### src/rtl/boot_pkg.sv
// Boot loader shared definitions: FSM state encoding and the default
// word address whose payload is captured into a register rather than memory.
// No ports; the CSUM states only exist when BOOT_CHECKSUM_EN is defined.
package boot_pkg;

    localparam logic [15:0] MEM_MAP_ADDR_DEFAULT = 16'd30;

    typedef enum logic [3:0] {
        LEN_HI,
        LEN_LO,
        DATA_HI,
        DATA_LO,
        WRITE,
`ifdef BOOT_CHECKSUM_EN
        CSUM_HI,
        CSUM_LO,
`endif
        DONE,
        ERROR
    } boot_state_e;

    // State entered once the last payload word has been stored.
`ifdef BOOT_CHECKSUM_EN
    localparam boot_state_e IMAGE_END_ST = CSUM_HI;
`else
    localparam boot_state_e IMAGE_END_ST = DONE;
`endif

endpackage

### src/rtl/boot_loader_if.sv
// Boot loader bus bundle: UART byte stream in, memory write channel out,
// plus the captured map word and the CPU release / error status.
// slave = boot loader side, master = UART/memory controller side.
interface boot_loader_if #(
    parameter int ADDR_WIDTH = 16,
    parameter int DATA_WIDTH = 16
);
    logic [7:0]            rx_data;
    logic                  rx_valid;
    logic                  mem_wr_req;
    logic [ADDR_WIDTH-1:0] mem_addr;
    logic [DATA_WIDTH-1:0] mem_wr_data;
    logic                  mem_wr_ack;
    logic [DATA_WIDTH-1:0] mem_map_init_values;
    logic                  cpu_enable;
    logic                  boot_error;

    modport slave (
        input  rx_data, rx_valid, mem_wr_ack,
        output mem_wr_req, mem_addr, mem_wr_data, mem_map_init_values,
               cpu_enable, boot_error
    );

    modport master (
        output rx_data, rx_valid, mem_wr_ack,
        input  mem_wr_req, mem_addr, mem_wr_data, mem_map_init_values,
               cpu_enable, boot_error
    );
endinterface

### src/rtl/boot_byte_packer.sv
// Pairs UART bytes (high first) into 16-bit words, with a one-byte skid register.
// Latency: word_vld_o is combinational with the low byte (or skid byte) consumption.
// Backpressure: while stall_i a single byte is parked; a second one raises overrun_o.
// Ports: rx_data_i/rx_valid_i byte stream; accept_i = FSM consuming bytes;
// stall_i = FSM busy writing; hi_vld_o/word_vld_o/word_o/overrun_o to the FSM.
module boot_byte_packer (
    input  logic        clk,
    input  logic        rst,
    input  logic [7:0]  rx_data_i,
    input  logic        rx_valid_i,
    input  logic        accept_i,
    input  logic        stall_i,
    output logic        hi_vld_o,
    output logic        word_vld_o,
    output logic [15:0] word_o,
    output logic        overrun_o
);
    logic [7:0] skid_q, skid_d;
    logic       skid_vld_q, skid_vld_d;
    logic       phase_q, phase_d;      // 0: expecting high byte, 1: expecting low byte
    logic [7:0] hi_q, hi_d;
    logic [7:0] cur_byte;
    logic       take;

    always_comb begin
        skid_d     = skid_q;
        skid_vld_d = skid_vld_q;
        phase_d    = phase_q;
        hi_d       = hi_q;
        overrun_o  = 1'b0;

        // A parked byte is always older than the one on the wire.
        take     = accept_i && (skid_vld_q || rx_valid_i);
        cur_byte = skid_vld_q ? skid_q : rx_data_i;

        if (stall_i) begin
            if (rx_valid_i) begin
                if (skid_vld_q) begin
                    overrun_o = 1'b1;
                end else begin
                    skid_d     = rx_data_i;
                    skid_vld_d = 1'b1;
                end
            end
        end else if (accept_i) begin
            // Draining the skid while a new byte lands: the new byte refills it.
            if (skid_vld_q) begin
                skid_vld_d = rx_valid_i;
                if (rx_valid_i) begin
                    skid_d = rx_data_i;
                end
            end
        end else begin
            skid_vld_d = 1'b0;
        end

        if (take) begin
            phase_d = ~phase_q;
            if (!phase_q) begin
                hi_d = cur_byte;
            end
        end

        hi_vld_o   = take && !phase_q;
        word_vld_o = take && phase_q;
        word_o     = {hi_q, cur_byte};
    end

    always_ff @(posedge clk or posedge rst) begin
        if (rst) begin
            skid_q     <= 8'h00;
            skid_vld_q <= 1'b0;
            phase_q    <= 1'b0;
            hi_q       <= 8'h00;
        end else begin
            skid_q     <= skid_d;
            skid_vld_q <= skid_vld_d;
            phase_q    <= phase_d;
            hi_q       <= hi_d;
        end
    end
endmodule

### src/rtl/boot_loader.sv
// UART boot loader: length-prefixed word image written to memory, one word
// captured at MEM_MAP_ADDR, then the CPU is released. Optional trailing
// checksum compiled in with macro BOOT_CHECKSUM_EN.
// Latency: write request rises the cycle after a word's low byte; drops the cycle after ack.
// Backpressure: rx cannot stall; one byte is buffered during a write, a second is an overrun.
// Ports: clk, rst (async, active high); bus = boot_loader_if.slave.
module boot_loader
    import boot_pkg::*;
#(
    parameter int                    ADDR_WIDTH   = 16,
    parameter int                    DATA_WIDTH   = 16,
    parameter logic [ADDR_WIDTH-1:0] MEM_MAP_ADDR = ADDR_WIDTH'(MEM_MAP_ADDR_DEFAULT)
) (
    input  logic          clk,
    input  logic          rst,
    boot_loader_if.slave  bus
);
    boot_state_e           state_q, state_d;
    logic [ADDR_WIDTH-1:0] addr_q, addr_d;
    logic [15:0]           left_q, left_d;       // payload words still to complete
    logic [DATA_WIDTH-1:0] wr_data_q, wr_data_d;
    logic [DATA_WIDTH-1:0] map_q, map_d;
`ifdef BOOT_CHECKSUM_EN
    logic [15:0]           sum_q, sum_d;
`endif

    logic        accept, stall;
    logic        hi_vld, word_vld, overrun;
    logic [15:0] word;
    logic        word_done;

    assign stall  = (state_q == WRITE);
    assign accept = !((state_q == WRITE) || (state_q == DONE) || (state_q == ERROR));

    boot_byte_packer u_packer (
        .clk        (clk),
        .rst        (rst),
        .rx_data_i  (bus.rx_data),
        .rx_valid_i (bus.rx_valid),
        .accept_i   (accept),
        .stall_i    (stall),
        .hi_vld_o   (hi_vld),
        .word_vld_o (word_vld),
        .word_o     (word),
        .overrun_o  (overrun)
    );

    always_comb begin
        state_d   = state_q;
        addr_d    = addr_q;
        left_d    = left_q;
        wr_data_d = wr_data_q;
        map_d     = map_q;
`ifdef BOOT_CHECKSUM_EN
        sum_d     = sum_q;
`endif
        word_done = 1'b0;

        case (state_q)
            LEN_HI:  if (hi_vld) state_d = LEN_LO;
            LEN_LO: begin
                if (word_vld) begin
                    left_d  = word;
                    state_d = (word == 16'd0) ? IMAGE_END_ST : DATA_HI;
                end
            end
            DATA_HI: if (hi_vld) state_d = DATA_LO;
            DATA_LO: begin
                if (word_vld) begin
`ifdef BOOT_CHECKSUM_EN
                    sum_d = sum_q + word;
`endif
                    if (addr_q == MEM_MAP_ADDR) begin
                        // Captured locally; still consumes an address slot.
                        map_d     = DATA_WIDTH'(word);
                        word_done = 1'b1;
                    end else begin
                        wr_data_d = DATA_WIDTH'(word);
                        state_d   = WRITE;
                    end
                end
            end
            WRITE: begin
                if (overrun) begin
                    state_d = ERROR;
                end else if (bus.mem_wr_ack) begin
                    word_done = 1'b1;
                end
            end
`ifdef BOOT_CHECKSUM_EN
            CSUM_HI: if (hi_vld) state_d = CSUM_LO;
            CSUM_LO: begin
                if (word_vld) begin
                    state_d = (word == sum_q) ? DONE : ERROR;
                end
            end
`endif
            DONE:    state_d = DONE;
            ERROR:   state_d = ERROR;
            default: state_d = ERROR;
        endcase

        if (word_done) begin
            addr_d  = addr_q + ADDR_WIDTH'(1);
            left_d  = left_q - 16'd1;
            state_d = (left_q == 16'd1) ? IMAGE_END_ST : DATA_HI;
        end
    end

    always_ff @(posedge clk or posedge rst) begin
        if (rst) begin
            state_q   <= LEN_HI;
            addr_q    <= '0;
            left_q    <= 16'd0;
            wr_data_q <= '0;
            map_q     <= '0;
`ifdef BOOT_CHECKSUM_EN
            sum_q     <= 16'd0;
`endif
        end else begin
            state_q   <= state_d;
            addr_q    <= addr_d;
            left_q    <= left_d;
            wr_data_q <= wr_data_d;
            map_q     <= map_d;
`ifdef BOOT_CHECKSUM_EN
            sum_q     <= sum_d;
`endif
        end
    end

    // Status outputs are decoded from registered state, so reset clears them at once.
    assign bus.mem_wr_req          = (state_q == WRITE);
    assign bus.mem_addr            = addr_q;
    assign bus.mem_wr_data         = wr_data_q;
    assign bus.mem_map_init_values = map_q;
    assign bus.cpu_enable          = (state_q == DONE);
    assign bus.boot_error          = (state_q == ERROR);
endmodule

### src/flat_wrapper.sv
// flat-port wrapper written by rule: the top's interface ports become plain ports
module boot_loader_flat import boot_pkg::*;
#(
    parameter int                    ADDR_WIDTH   = 16,
    parameter int                    DATA_WIDTH   = 16,
    parameter logic [ADDR_WIDTH-1:0] MEM_MAP_ADDR = ADDR_WIDTH'(MEM_MAP_ADDR_DEFAULT)
)
  (clk, rst, bus_rx_data, bus_rx_valid, bus_mem_wr_ack, bus_mem_wr_req, bus_mem_addr, bus_mem_wr_data, bus_mem_map_init_values, bus_cpu_enable, bus_boot_error);
  boot_loader_if #(.ADDR_WIDTH(ADDR_WIDTH), .DATA_WIDTH(DATA_WIDTH)) bus_i ();
  input  logic clk;
  input  logic rst;
  input wire logic [$bits(bus_i.rx_data)-1:0] bus_rx_data;
  input wire logic [$bits(bus_i.rx_valid)-1:0] bus_rx_valid;
  input wire logic [$bits(bus_i.mem_wr_ack)-1:0] bus_mem_wr_ack;
  output wire logic [$bits(bus_i.mem_wr_req)-1:0] bus_mem_wr_req;
  output wire logic [$bits(bus_i.mem_addr)-1:0] bus_mem_addr;
  output wire logic [$bits(bus_i.mem_wr_data)-1:0] bus_mem_wr_data;
  output wire logic [$bits(bus_i.mem_map_init_values)-1:0] bus_mem_map_init_values;
  output wire logic [$bits(bus_i.cpu_enable)-1:0] bus_cpu_enable;
  output wire logic [$bits(bus_i.boot_error)-1:0] bus_boot_error;
  assign bus_i.rx_data = bus_rx_data;
  assign bus_i.rx_valid = bus_rx_valid;
  assign bus_i.mem_wr_ack = bus_mem_wr_ack;
  assign bus_mem_wr_req = bus_i.mem_wr_req;
  assign bus_mem_addr = bus_i.mem_addr;
  assign bus_mem_wr_data = bus_i.mem_wr_data;
  assign bus_mem_map_init_values = bus_i.mem_map_init_values;
  assign bus_cpu_enable = bus_i.cpu_enable;
  assign bus_boot_error = bus_i.boot_error;
  boot_loader #(.ADDR_WIDTH(ADDR_WIDTH), .DATA_WIDTH(DATA_WIDTH), .MEM_MAP_ADDR(MEM_MAP_ADDR)) u_core (.clk(clk), .rst(rst), .bus(bus_i));
endmodule
### config.mk
export PLATFORM = ihp-sg13g2
export DESIGN_NAME = boot_loader_flat
export DESIGN_NICKNAME = d
export VERILOG_FILES = /design/src/rtl/boot_pkg.sv /design/src/rtl/boot_loader_if.sv /design/src/rtl/boot_byte_packer.sv /design/src/rtl/boot_loader.sv /design/src/flat_wrapper.sv
export SDC_FILE = /design/constraint.sdc
export NUM_CORES = 1
export LEC_CHECK = 0
export BUFFER_PORTS_ARGS = -buffer_cell sg13g2_buf_1
export CAP_MARGIN = 10
export CORE_UTILIZATION = 52
export CTS_CLUSTER_DIAMETER = 50
export CTS_CLUSTER_SIZE = 4
export DETAILED_ROUTE_END_ITERATION = 12
export PLACE_DENSITY = 0.75
export SLEW_MARGIN = 20
export SYNTH_ARGS = -nofsm -noshare
export SYNTH_HDL_FRONTEND = slang
export SYNTH_HIERARCHICAL = 1
export SYNTH_SLANG_ARGS = --single-unit
### constraint.sdc
create_clock -name clk -period 1.7 [get_ports clk]
set_clock_uncertainty 0.2 [all_clocks]
set_input_delay 0.17 -clock clk [delete_from_list [all_inputs] [get_ports clk]]
set_output_delay 0.17 -clock clk [all_outputs]
set_load 0.02 [all_outputs]
==> results_dict.tcl, run 1 <==
set metrics [dict create \
    number_of_nets_in_the_layout 558 \
    maxSlewViolCount 0 \
    critical_path_depth 10 \
    clock_sinks 85 \
    synth_top_cell_by_area "sg13g2_dfrbpq_1" \
    grt_pass1_vias 3537 \
    syn_nets 412 \
    timing.setup.tns_ps -10.3 \
    place_worst_setup_slack_ps 6.49 \
    finalSetupViolations 2 \
    place.detailed.instances 508 \
    timing.critical_path.max_delay_family "simple AND/OR/NAND/NOR gates" \
    crit_path_cell_trace "a21o_1, o21ai_1, nor2_2, nand3b_1, nor4_2, a22oi_1, buf_4, nor3_2, nand2_1, a221oi_1" \
    cp_required_ps 1690 \
    design.die.area_sq_um 24400 \
    worstSetupStartpoint "u_core/state_q[1]" \
    post_synth_inst_count 400 \
    route.layer.metal2.wl_um 8140 \
    hold_ws_ps 18.0 \
    total_power_mw 6.67 \
    transition_time_at_the_pin_with_the_least_slew_margin_ps 234 \
    failed_checks "fanout limit, setup timing" \
    number_of_max_fanout_violations_in_the_final_report 1 \
    critical_path.endpoint "u_core/left_q[11]" \
    post-route-util_pct 65.6 \
    min_path_type "in -> reg" \
    row_count 31 \
    post_route_cells_drive_above_1_share_pct 11.5 \
    final_cell_count_no_fill 555 \
    synth-main-ff-cell "sg13g2_dfrbpq_1" \
    synth.yosys.warnings 5 \
    clk_pin_slew_ps 40 \
    timing.setup.critical_path_class "reg -> reg" \
    place_hpwl_um 10800 \
    placed_area_sq_um 8440 \
    grt_overflow 0 \
    power_leakage_nw 368 \
    htree_levels 4 \
    post_synth_and_or_nand_nor_area_fraction_pct 18.3 \
    final.min_clock_period_ps 1710 \
    yosysUniqueCellTypes 33 \
    register_to_register_path_depth 10 \
    chipHeight_um 156 \
    drt-vias-per-instance 6.28 \
    fraction_of_synthesized_cell_area_in_xor_and_xnor_cells_pct 3.99 \
    achievable-frequency_mhz 585 \
    clockRootBuffer "sg13g2_buf_4" \
    worst_r2r_startpoint "u_core/state_q[1]" \
    cts-buffers-inserted 17 \
    buffer_levels_on_the_longest_clock_path 2 \
    grt_first_pass_wirelength_um 23200 \
    postRouteWirelength_um 14700 \
    tritoncts_clock_tree "built" \
    num_vias 3488 \
    core_region_area_sq_um 14100 \
    timing.critical_path.arrival_ps 1700 \
    routed-wl-metal4_um 304 \
    yosys_register_bits 85 \
    num_antenna_cells 0 \
    cellPowerDensity_nw_per_um2 721 \
    drtAntennaViolNets 0 \
    initial_antenna_violation_count 0 \
    wl_metal3_um 6220 \
    groute.usage.overall_pct 8.37 \
    crit_path_buffers_inverters 1 \
    tapcell.inserted 0 \
    main_combinational_cell_family_by_area_after_synthesis "simple AND/OR/NAND/NOR gates" \
    io_pins 63 \
    max-vdd-ir-drop_mv 12.5 \
    clock_latency_ps 340 \
    synthToLayoutAreaGrowth_pct 21.2 \
    yosysTopAreaCellShare_pct 54.5 \
    die_w_um 156 \
    syn_std_cell_area_sq_um 7630 \
    grt_max_degree 17 \
    numPortBuffers 62 \
    worst_setup_path_end_kind "flip-flop" \
    critPathLaunchType "flip-flop" \
    start_util_pct 54.1 \
    crit_fanout 7 \
    post_synth_mux_area_share_pct 10.5 \
    synth_compound_area_share_pct 8.38 \
    yosysSeqAreaShare_pct 54.5 \
    endpoint_of_the_most_critical_register_to_register_path "u_core/left_q[11]" \
    cap_viol_max_count 0 \
    hold_viol_final 0 \
    dr.pass1.iters 5 \
    worst_path_max_delay_cell "sg13g2_dfrbpq_1" \
    netlist_top_cells_area "sg13g2_dfrbpq_1, sg13g2_mux2_1, sg13g2_o21ai_1" \
    drc 0 \
    max-slew-margin-rel_pct 90.7 \
    synth_area_per_cell_sq_um 19.1 \
    max_stage_delay_ps 190 \
    setup_ws_ps -8.29 \
    drtIter0Drc 210 \
    detail_route.wl_per_cell_um 26.4 \
    slack_of_the_worst_reg_to_reg_path_ps -8 \
    grt_setup_unrepaired "true" \
    finish.instance_area_sq_um 9260 \
    status "finished with violations" \
    timing.final.crit_share_pct 100 \
    gp_congestion 0.485 \
]
## placed cells by master, fill, tap and decap left out, types with 2 or more instances in the layout
| cell | instances |
|---|---|
| sg13g2_nor3_2 | 5 |
| sg13g2_a22oi_1 | 10 |
| sg13g2_a221oi_1 | 5 |
| sg13g2_xor2_1 | 5 |
| sg13g2_and2_1 | 3 |
| sg13g2_dfrbpq_1 | 83 |
| sg13g2_dfrbpq_2 | 2 |
| sg13g2_nand3b_1 | 4 |
| sg13g2_nand2_2 | 4 |
| sg13g2_and4_1 | 2 |
| sg13g2_nor2_1 | 21 |
| sg13g2_o21ai_1 | 30 |
| sg13g2_dlygate4sd3_1 | 10 |
| sg13g2_nor2b_1 | 8 |
| sg13g2_a21oi_1 | 14 |
| sg13g2_and3_1 | 4 |
| sg13g2_or2_1 | 5 |
| sg13g2_buf_1 | 118 |
| sg13g2_a21o_1 | 4 |
| sg13g2_mux2_1 | 44 |
| sg13g2_buf_4 | 5 |
| sg13g2_nor4_2 | 8 |
| sg13g2_or4_1 | 4 |
| sg13g2_nand3_1 | 9 |
| sg13g2_nand2b_1 | 11 |
| sg13g2_buf_2 | 8 |
| sg13g2_nand2_1 | 28 |
| sg13g2_nor4_1 | 8 |
| sg13g2_buf_8 | 20 |
| sg13g2_inv_1 | 31 |
| sg13g2_inv_2 | 3 |
| sg13g2_xnor2_1 | 16 |
| sg13g2_nor2_2 | 7 |
| sg13g2_nor3_1 | 12 |
## synth_stat cells, drive strengths merged, types with 4 or more instances
| library cell | number |
|---|---|
| dfrbpq | 85 |
| mux2 | 44 |
| nand2 | 32 |
| o21ai | 30 |
| nor2 | 28 |
| inv | 23 |
| buf | 18 |
| nor3 | 17 |
| nor4 | 16 |
| xnor2 | 16 |
| a21oi | 15 |
| nand2b | 11 |
| a22oi | 10 |
| nand3 | 9 |
| nor2b | 8 |
| a221oi | 5 |
| or2 | 5 |
| xor2 | 5 |
| a21o | 4 |
| and3 | 4 |
| nand3b | 4 |
| or4 | 4 |
## repair_timing
item                                    4_1_cts  5_1_grt
endpoints found under the hold margin        13        0
endpoints found under the setup margin        7       47
resized for setup                             3       23
setup buffers                                 0        9
pin swaps                                     3        6
hold buffers                                 10        0
## worst register-to-register path, delay by kind of cell (launching register included)
kind / cells / stage delay (ps)
buffers and inverters: 1 / 130
AOI/OAI and AO/OA: 4 / 460
DFF: 1 / 190
and+or+nand+nor: 5 / 590
## per-layer routing
metal   track usage (%)  share of wire (%)
Metal5                0              0.055
Metal3             12.8                 42
Metal4                0                2.1
Metal2             21.6                 55
## state kept, by name, indices dropped and copies added, names as in the netlist
name	cells
u_core/state_q	3
u_core/left_q	16
u_core/bus.mem_addr	16
u_core/bus.mem_wr_data	16
u_core/u_packer/skid_q	8
u_core/u_packer/hi_q	8
u_core/u_packer/skid_vld_q	1
u_core/bus.mem_map_init_values	16
u_core/u_packer/phase_q	1
## final cells by class
class	instances	area (sq um)
multi-input cells	274	3220
clock buffers	17	392
repair buffers	145	1290
fillers	656	4860
flip-flops and latches	85	4170
inverters	23	131
clock inverters	11	59.9
## logic make-up (layout without fill, tap and decap cells)
logic type	after synthesis	in the layout
AOI/OAI and AO/OA	64	64
xor gates and xnor gates	21	21
buffers and inverters	41	196
DFF	85	85
muxes	44	44
and+or+nand+nor	145	145
## worst min path at each step
stage / start / endpoint / slack (ps) / cells after the start
floorplan: u_core/left_q[7] / u_core/left_q[7] / 70 / 2
global placement: u_core/bus.mem_wr_data[0] / u_core/bus.mem_wr_data[0] / 70 / 2
detailed placement: u_core/bus.mem_wr_data[0] / u_core/bus.mem_wr_data[0] / 70 / 2
CTS: bus_rx_data[7] / u_core/u_packer/skid_q[7] / 0.7 / 5
global route: bus_rx_data[7] / u_core/u_packer/skid_q[7] / 30 / 5
finish: bus_rx_data[7] / u_core/u_packer/skid_q[7] / 20 / 5
## report_power, final
part           internal, mW  switching (mW)  total (mW)
logic                 0.680           0.834        1.51
clock network         0.729           0.531        1.26
registers              3.56           0.340        3.90
total                  4.97            1.71        6.67
Note: power is estimated with default switching activity, not from simulation.
==> inputs of run 2 (changes only) <==
--- a/config.mk
+++ b/config.mk
@@ -5,8 +5,10 @@
 export SDC_FILE = /design/constraint.sdc
 export NUM_CORES = 1
 export LEC_CHECK = 0
+export ABC_AREA = 1
 export BUFFER_PORTS_ARGS = -buffer_cell sg13g2_buf_1
 export CAP_MARGIN = 10
+export CORE_MARGIN = 30
 export CORE_UTILIZATION = 52
 export CTS_CLUSTER_DIAMETER = 50
 export CTS_CLUSTER_SIZE = 4
==> run 2 against run 1 <==
  * The run still ends with fanout limit, setup timing unresolved
  * Via count is 14% higher
  * Critical path type unchanged
  * Largest cell class unchanged
  * Synthesized area down 0.45%
  * Hold slack improved by 60 ps
==> results_dict.tcl, run 2 <==
set metrics [dict create \
    num_antenna_cells 0 \
    place.detailed.instances 636 \
    tritoncts_clock_tree "built" \
    achievable-frequency_mhz 566 \
    yosys_register_bits 85 \
    post_synth_inst_count 510 \
    fillers 702 \
    start_util_pct 53.8 \
    htree_levels 4 \
    timing.final.crit_share_pct 104 \
    clock_power_share_pct 18.9 \
    post-route-util_pct 66.1 \
    area.sequential_sq_um 4170 \
    switching_share_pct 27.4 \
    post_route_cells_drive_above_1_share_pct 8.59 \
    synth_area_per_cell_sq_um 14.9 \
    slack_of_the_worst_reg_to_reg_path_ps -70 \
    net_switching_power_of_the_design_mw 1.83 \
    initial_antenna_violation_count 0 \
    power_leakage_nw 354 \
    register_to_register_path_depth 14 \
    layout.cells.most_common "sg13g2_nand2_1" \
    grt_overflow 0 \
    design.die.area_sq_um 32700 \
    total_area_of_multi_input_combinational_cells_sq_um 2990 \
    most-common-layout-cells "sg13g2_nand2_1, sg13g2_buf_1, sg13g2_dfrbpq_1" \
    synth-main-ff-cell "sg13g2_dfrbpq_1" \
    gp_congestion 0.523 \
    grt_setup_unrepaired "true" \
    hold_viol_final 0 \
    failed_checks "fanout limit, setup timing" \
    p_seq_share_pct 56.4 \
    maxSlewViolCount 0 \
    syn_nets 522 \
    min_path_type "in -> reg" \
    cts-buffers-inserted 17 \
    cp_required_ps 1710 \
    numPortBuffers 62 \
    number_of_max_fanout_violations_in_the_final_report 1 \
    yosysSeqAreaShare_pct 54.8 \
    drtIter0Drc 265 \
    crit_fanout 4 \
    groute.usage.overall_pct 6.53 \
    dr.pass1.iters 4 \
    timing.critical_path.arrival_ps 1780 \
    synthToLayoutAreaGrowth_pct 22.8 \
    final_cell_count_no_fill 687 \
    clock_latency_ps 340 \
    timing.hold.worst_endpoint "u_core/u_packer/skid_vld_q" \
    die_w_um 181 \
    worst_r2r_startpoint "u_core/state_q[0]" \
    transition_time_at_the_pin_with_the_least_slew_margin_ps 242 \
    postRouteWirelength_um 16100 \
    place_hpwl_um 12400 \
    chipHeight_um 181 \
    grt_pass1_vias 3873 \
    number_of_nets_in_the_layout 690 \
    timing.setup.critical_path_class "reg -> reg" \
    drtAntennaViolNets 0 \
    critPathLaunchType "flip-flop" \
    core_region_area_sq_um 14100 \
    p_int_mw 4.84 \
    post-synth-top-count-cell "sg13g2_nand2_1" \
    drc 0 \
    placed_area_sq_um 8510 \
    io_pins 63 \
    grt_first_pass_wirelength_um 25000 \
    clk_pin_slew_ps 40 \
    timing.setup.tns_ps -215 \
    max-vdd-ir-drop_mv 8.29 \
    worstHoldStart "bus_rx_valid" \
    clockRootBuffer "sg13g2_buf_4" \
    detail_route.wl_per_cell_um 23.4 \
    worst_setup_path_end_kind "flip-flop" \
    grt_max_degree 17 \
    syn_std_cell_area_sq_um 7600 \
    row_count 31 \
    cellPowerDensity_nw_per_um2 714 \
    hold_depth 6 \
    endpoint_of_the_most_critical_register_to_register_path "u_core/bus.mem_addr[15]" \
    cap_viol_max_count 0 \
    final.min_clock_period_ps 1770 \
    tapcell.inserted 0 \
    fraction_of_power_consumed_by_combinational_cells_pct 24.6 \
    buffer_levels_on_the_longest_clock_path 2 \
    yosysUniqueCellTypes 29 \
    setup_ws_ps -67.1 \
    finalSetupViolations 6 \
    drt-vias-per-instance 5.80 \
    num_vias 3984 \
    yosysTopAreaCellShare_pct 54.8 \
    synth.yosys.warnings 5 \
    max-slew-margin-rel_pct 90.4 \
    synth_top_cell_by_area "sg13g2_dfrbpq_1" \
    netlist_top_cells_area "sg13g2_dfrbpq_1, sg13g2_nand2_1, sg13g2_o21ai_1" \
    status "finished with violations" \
    finish.instance_area_sq_um 9340 \
    synth.cells.most_frequent "sg13g2_nand2_1, sg13g2_dfrbpq_1, sg13g2_inv_1, sg13g2_o21ai_1, sg13g2_nor2_1" \
    clock_sinks 85 \
]
[run 2: changes by cell type in the layout (fill, tap and decap cells not counted), moves of 5 or more]
cell | before | now
sg13g2_nand2_1 | 28 | 160
sg13g2_mux2_1 | 44 | 0
sg13g2_inv_1 | 31 | 65
sg13g2_o21ai_1 | 30 | 52
sg13g2_buf_1 | 118 | 135
sg13g2_nand3_1 | 9 | 22
sg13g2_xnor2_1 | 16 | 7
sg13g2_nand2b_1 | 11 | 3
sg13g2_nor2_1 | 21 | 29
sg13g2_nor4_2 | 8 | 0
sg13g2_a21oi_1 | 14 | 20
sg13g2_a221oi_1 | 5 | 0
[run 2: what timing repair did]
| item | CTS | global route |
|---|---|---|
| endpoints found under the setup margin | 10 | 48 |
| pin swaps | 4 | 10 |
| setup buffers | 1 | 9 |
| endpoints found under the hold margin | 16 | 0 |
| resized for setup | 3 | 17 |
| hold buffers | 13 | 0 |
[run 2: per-layer routing]
layer | track usage, % | up-vias | routed length [um] | part of all wire [%]
Metal1 | - | 2040 | - | -
Metal3 | 10.3 | 143 | 7140 | 44
Metal5 | 0 | - | 22 | 0.14
Metal4 | 0.226 | 2 | 750 | 4.7
Metal2 | 16.2 | 1799 | 8180 | 51
[run 2: worst max-delay path by stage]
| stage | slack [ps] | from | endpoint |
|---|---|---|---|
| 2_1_floorplan | -110 | u_core/state_q[0] | u_core/bus.mem_addr[15] |
| 3_3_place_gp | 60 | u_core/state_q[0] | u_core/bus.mem_map_init_values[2] |
| 3_5_place_dp | -30 | u_core/state_q[0] | u_core/bus.mem_addr[15] |
| 4_1_cts | -10 | u_core/state_q[0] | u_core/bus.mem_addr[15] |
| 5_1_grt | -170 | u_core/state_q[0] | u_core/bus.mem_addr[15] |
| 6_report | -70 | u_core/state_q[0] | u_core/bus.mem_addr[15] |
[run 2: cells by family (layout without fill, tap and decap cells)]
group / after synthesis / in the layout / synth area share, %
and+or+nand+nor: 258 / 258 / 26.8
DFF: 85 / 85 / 54.8
AOI/OAI and AO/OA: 83 / 83 / 10.2
buffers and inverters: 75 / 252 / 6.45
xor gates and xnor gates: 9 / 9 / 1.72
[run 2: layout make-up]
cell class / count / share of cell area (%)
sequential: 85 / 44.6
multi-input combinational: 350 / 32.0
clock buffer: 17 / 4.20
timing repair buffer: 163 / 14.7
clock inverter: 11 / 0.641
inverter: 61 / 3.77
[run 2: critical path: stages (launching register included)]
cell and delay, ps:
sg13g2_dfrbpq_2 200, sg13g2_nand2_2 60, sg13g2_nand2_2 50, sg13g2_inv_2 30
sg13g2_a21oi_2 50, sg13g2_and2_1 110, sg13g2_inv_2 30, sg13g2_nor3_2 130
sg13g2_nand3_1 130, sg13g2_nand2_2 70, sg13g2_nand3_1 120, sg13g2_nor3_2 140
sg13g2_buf_2 110, sg13g2_nand3_1 90, sg13g2_xnor2_1 110
[run 2: power groups by stage]
stage               clock [mW]  combinational, mW  sequential, mW
floorplan                    0              0.925            3.84
global placement             0               1.51            3.77
detailed placement           0               1.56            3.79
CTS                       1.29               1.60            3.76
global route              1.36               1.83            3.81
finish                    1.26               1.64            3.76
[run 2: stage by stage]
step                      hold WS [ps]  setup WS [ps]  power [mW]
after floorplan                   70.3           -115        4.76
after global placement            76.2           58.1        5.28
after detailed placement          81.0          -31.4        5.35
after CTS                         17.4          -10.3        6.65
after global routing              92.3           -172        7.01
final                             77.7          -67.1        6.67
==> inputs of run 3 (changes only) <==
--- a/config.mk
+++ b/config.mk
@@ -10,12 +10,10 @@
 export CAP_MARGIN = 10
 export CORE_MARGIN = 30
 export CORE_UTILIZATION = 52
-export CTS_CLUSTER_DIAMETER = 50
 export CTS_CLUSTER_SIZE = 4
 export DETAILED_ROUTE_END_ITERATION = 12
 export PLACE_DENSITY = 0.75
 export SLEW_MARGIN = 20
 export SYNTH_ARGS = -nofsm -noshare
 export SYNTH_HDL_FRONTEND = slang
-export SYNTH_HIERARCHICAL = 1
 export SYNTH_SLANG_ARGS = --single-unit
==> run 3 against run 2 <==
  * The run ends with fanout limit unresolved
  * Critical endpoint is now u_core.left_q[10]
  * Synthesized area up 5.0%
  * Clock power about the same
  * Non-clock buffer count down 32
  * Final cell count down 2.0%
  * Largest cell class unchanged
==> results_dict.tcl, run 3 <==
set metrics [dict create \
    status "finished with violations" \
    failed_checks "fanout limit" \
    dr.pass1.iters 4 \
    initial_antenna_violation_count 0 \
    timing.setup.critical_path_class "reg -> reg" \
    crit_path_buffers_inverters 2 \
    cp_required_ps 1700 \
    yosysUniqueCellTypes 28 \
    max-slew-margin-rel_pct 90.6 \
    synth.yosys.warnings 1 \
    final.min_clock_period_ps 1620 \
    clock_latency_ps 340 \
    hold_ws_ps 72.9 \
    switching_share_pct 29.5 \
    fraction_of_power_consumed_by_combinational_cells_pct 27.8 \
    yosys_register_bits 85 \
    grt_setup_unrepaired "false" \
    clock_sinks 85 \
    crit_fanout 7 \
    tritoncts_clock_tree "built" \
    worst_path_max_delay_cell "sg13g2_dfrbpq_1" \
    number_of_nets_in_the_layout 676 \
    hold_viol_final 0 \
    synth_area_per_cell_sq_um 14.9 \
    grt_first_pass_wirelength_um 24800 \
    total_area_of_multi_input_combinational_cells_sq_um 3250 \
    drt-vias-per-instance 5.75 \
    post-synth-top-count-cell "sg13g2_nand2_1" \
    die_w_um 184 \
    power_leakage_nw 403 \
    synth-main-ff-cell "sg13g2_dfrbpq_1" \
    place_worst_setup_slack_ps 67.2 \
    detail_route.wl_per_cell_um 23.6 \
    post_route_cells_drive_above_1_share_pct 6.98 \
    start_util_pct 53.5 \
    design.die.area_sq_um 33800 \
    worst_setup_path_end_kind "flip-flop" \
    tapcell.inserted 0 \
    numPortBuffers 62 \
    final_cell_count_no_fill 673 \
    p_int_mw 5.09 \
    row_count 32 \
    net_switching_power_of_the_design_mw 2.13 \
    grt_max_degree 17 \
    grt_pass1_vias 3914 \
    netlist_top_cells_area "sg13g2_dfrbpq_1, sg13g2_nand2_1, sg13g2_nor2_1" \
    number_of_max_fanout_violations_in_the_final_report 1 \
    placed_area_sq_um 8640 \
    cts-buffers-inserted 17 \
    syn_std_cell_area_sq_um 7980 \
    transition_time_at_the_pin_with_the_least_slew_margin_ps 235 \
    clockRootBuffer "sg13g2_buf_4" \
    finish.instance_area_sq_um 9270 \
    place.detailed.instances 635 \
    fillers 790 \
    core_region_area_sq_um 14900 \
    clk_pin_slew_ps 30 \
    drc 0 \
    maxSlewViolCount 0 \
    post-route-util_pct 62.1 \
    critPathLaunchType "flip-flop" \
    synth.cells.most_frequent "sg13g2_nand2_1, sg13g2_nor2_1, sg13g2_dfrbpq_1, sg13g2_a21oi_1, sg13g2_inv_1" \
    postRouteWirelength_um 15900 \
    timing.setup.tns_ps 0 \
    cap_viol_max_count 0 \
    syn_nets 548 \
    clock_power_share_pct 17.5 \
    chipHeight_um 184 \
    grt_overflow 0 \
    timing.critical_path.max_delay_family "simple AND/OR/NAND/NOR gates" \
    yosysSeqAreaShare_pct 52.2 \
    drtAntennaViolNets 0 \
    cellPowerDensity_nw_per_um2 779 \
    timing.final.crit_share_pct 95.0 \
    max_stage_delay_ps 250 \
    yosysTopAreaCellShare_pct 52.2 \
    synthToLayoutAreaGrowth_pct 16.1 \
    groute.usage.overall_pct 6.43 \
    finalSetupViolations 0 \
    area.sequential_sq_um 4160 \
    htree_levels 4 \
    most-common-layout-cells "sg13g2_buf_1, sg13g2_nand2_1, sg13g2_nor2_1" \
    crit_path_cell_trace "nand2_2, a21oi_1, nand2_1, inv_1, nand2_1, buf_1, nor2_1, a21oi_1, a22oi_1" \
    achievable-frequency_mhz 619 \
    total_power_mw 7.22 \
    drtIter0Drc 185 \
    num_antenna_cells 0 \
    num_vias 3867 \
    layout.cells.most_common "sg13g2_buf_1" \
    p_seq_share_pct 54.7 \
    setup_ws_ps 84.7 \
    min_path_type "in -> reg" \
    buffer_levels_on_the_longest_clock_path 2 \
    max-vdd-ir-drop_mv 8.83 \
    post_synth_inst_count 536 \
    timing.critical_path.arrival_ps 1620 \
    synth_top_cell_by_area "sg13g2_dfrbpq_1" \
    gp_congestion 0.521 \
    place_hpwl_um 12300 \
    io_pins 63 \
]
## run 3: path summary, 6_finish.rpt
path / from / end / slack [ps] / depth (start not counted)
max: u_core.state_q[1] / u_core.left_q[10] / 80 / 9
min: bus_mem_wr_ack / u_core.state_q[1] / 70 / 7
max reg2reg: u_core.state_q[1] / u_core.left_q[10] / 80 / 9
min reg2reg: u_core.bus.mem_addr[4] / u_core.bus.mem_addr[4] / 90 / 1
max in group asynchronous: rst / u_core.bus.mem_wr_data[7] / 600 / 5
min in group asynchronous: rst / u_core.u_packer.phase_q / 230 / 3
## run 3: cell families after synthesis
kind of cell / count (synthesis) / share of synthesized area, %
simple gates: 249 / 24.5
compound gates: 102 / 11.8
flops: 85 / 52.2
buf+inv: 77 / 7.16
xor+xnor: 19 / 3.46
mux: 4 / 0.909
## run 3: power by group through the flow
stage,Sequential [mW],Clock (mW),Combinational (mW)
after detailed placement,3.98,0,1.98
final,3.94,1.26,2.01
after global placement,3.95,0,1.94
after floorplan,4.03,0,1.31
after global routing,4.00,1.36,2.24
after CTS,3.95,1.29,2.01
## run 3: final cells by class
cell class,instances,share of cell area [%]
Clock buffer,17,4.23
Clock inverter,11,0.646
Inverter,55,3.31
Multi-Input combinational cell,374,35.1
Sequential cell,85,44.9
Timing Repair Buffer,131,11.8
## run 3: repair_timing
item                                    4_1_cts  5_1_grt
setup buffers                                 0        0
endpoints found under the setup margin        0       12
hold endpoints to repair                     10        0
resized for setup                             0        5
hold buffers                                 10        0
## run 3: metal layers
metal / wire length, um / global-route usage (%)
Metal5: 0 / 0
Metal4: 496 / 0.0921
Metal3: 6660 / 9.80
Metal2: 8760 / 16.6
## run 3: worst register-to-register path: cells and delay by family (launching register included)
| family | cells | stage delay, ps |
|---|---|---|
| and+or+nand+nor | 4 | 470 |
| buffers and inverters | 2 | 240 |
| AOI/OAI and AO/OA | 3 | 330 |
| DFF | 1 | 250 |
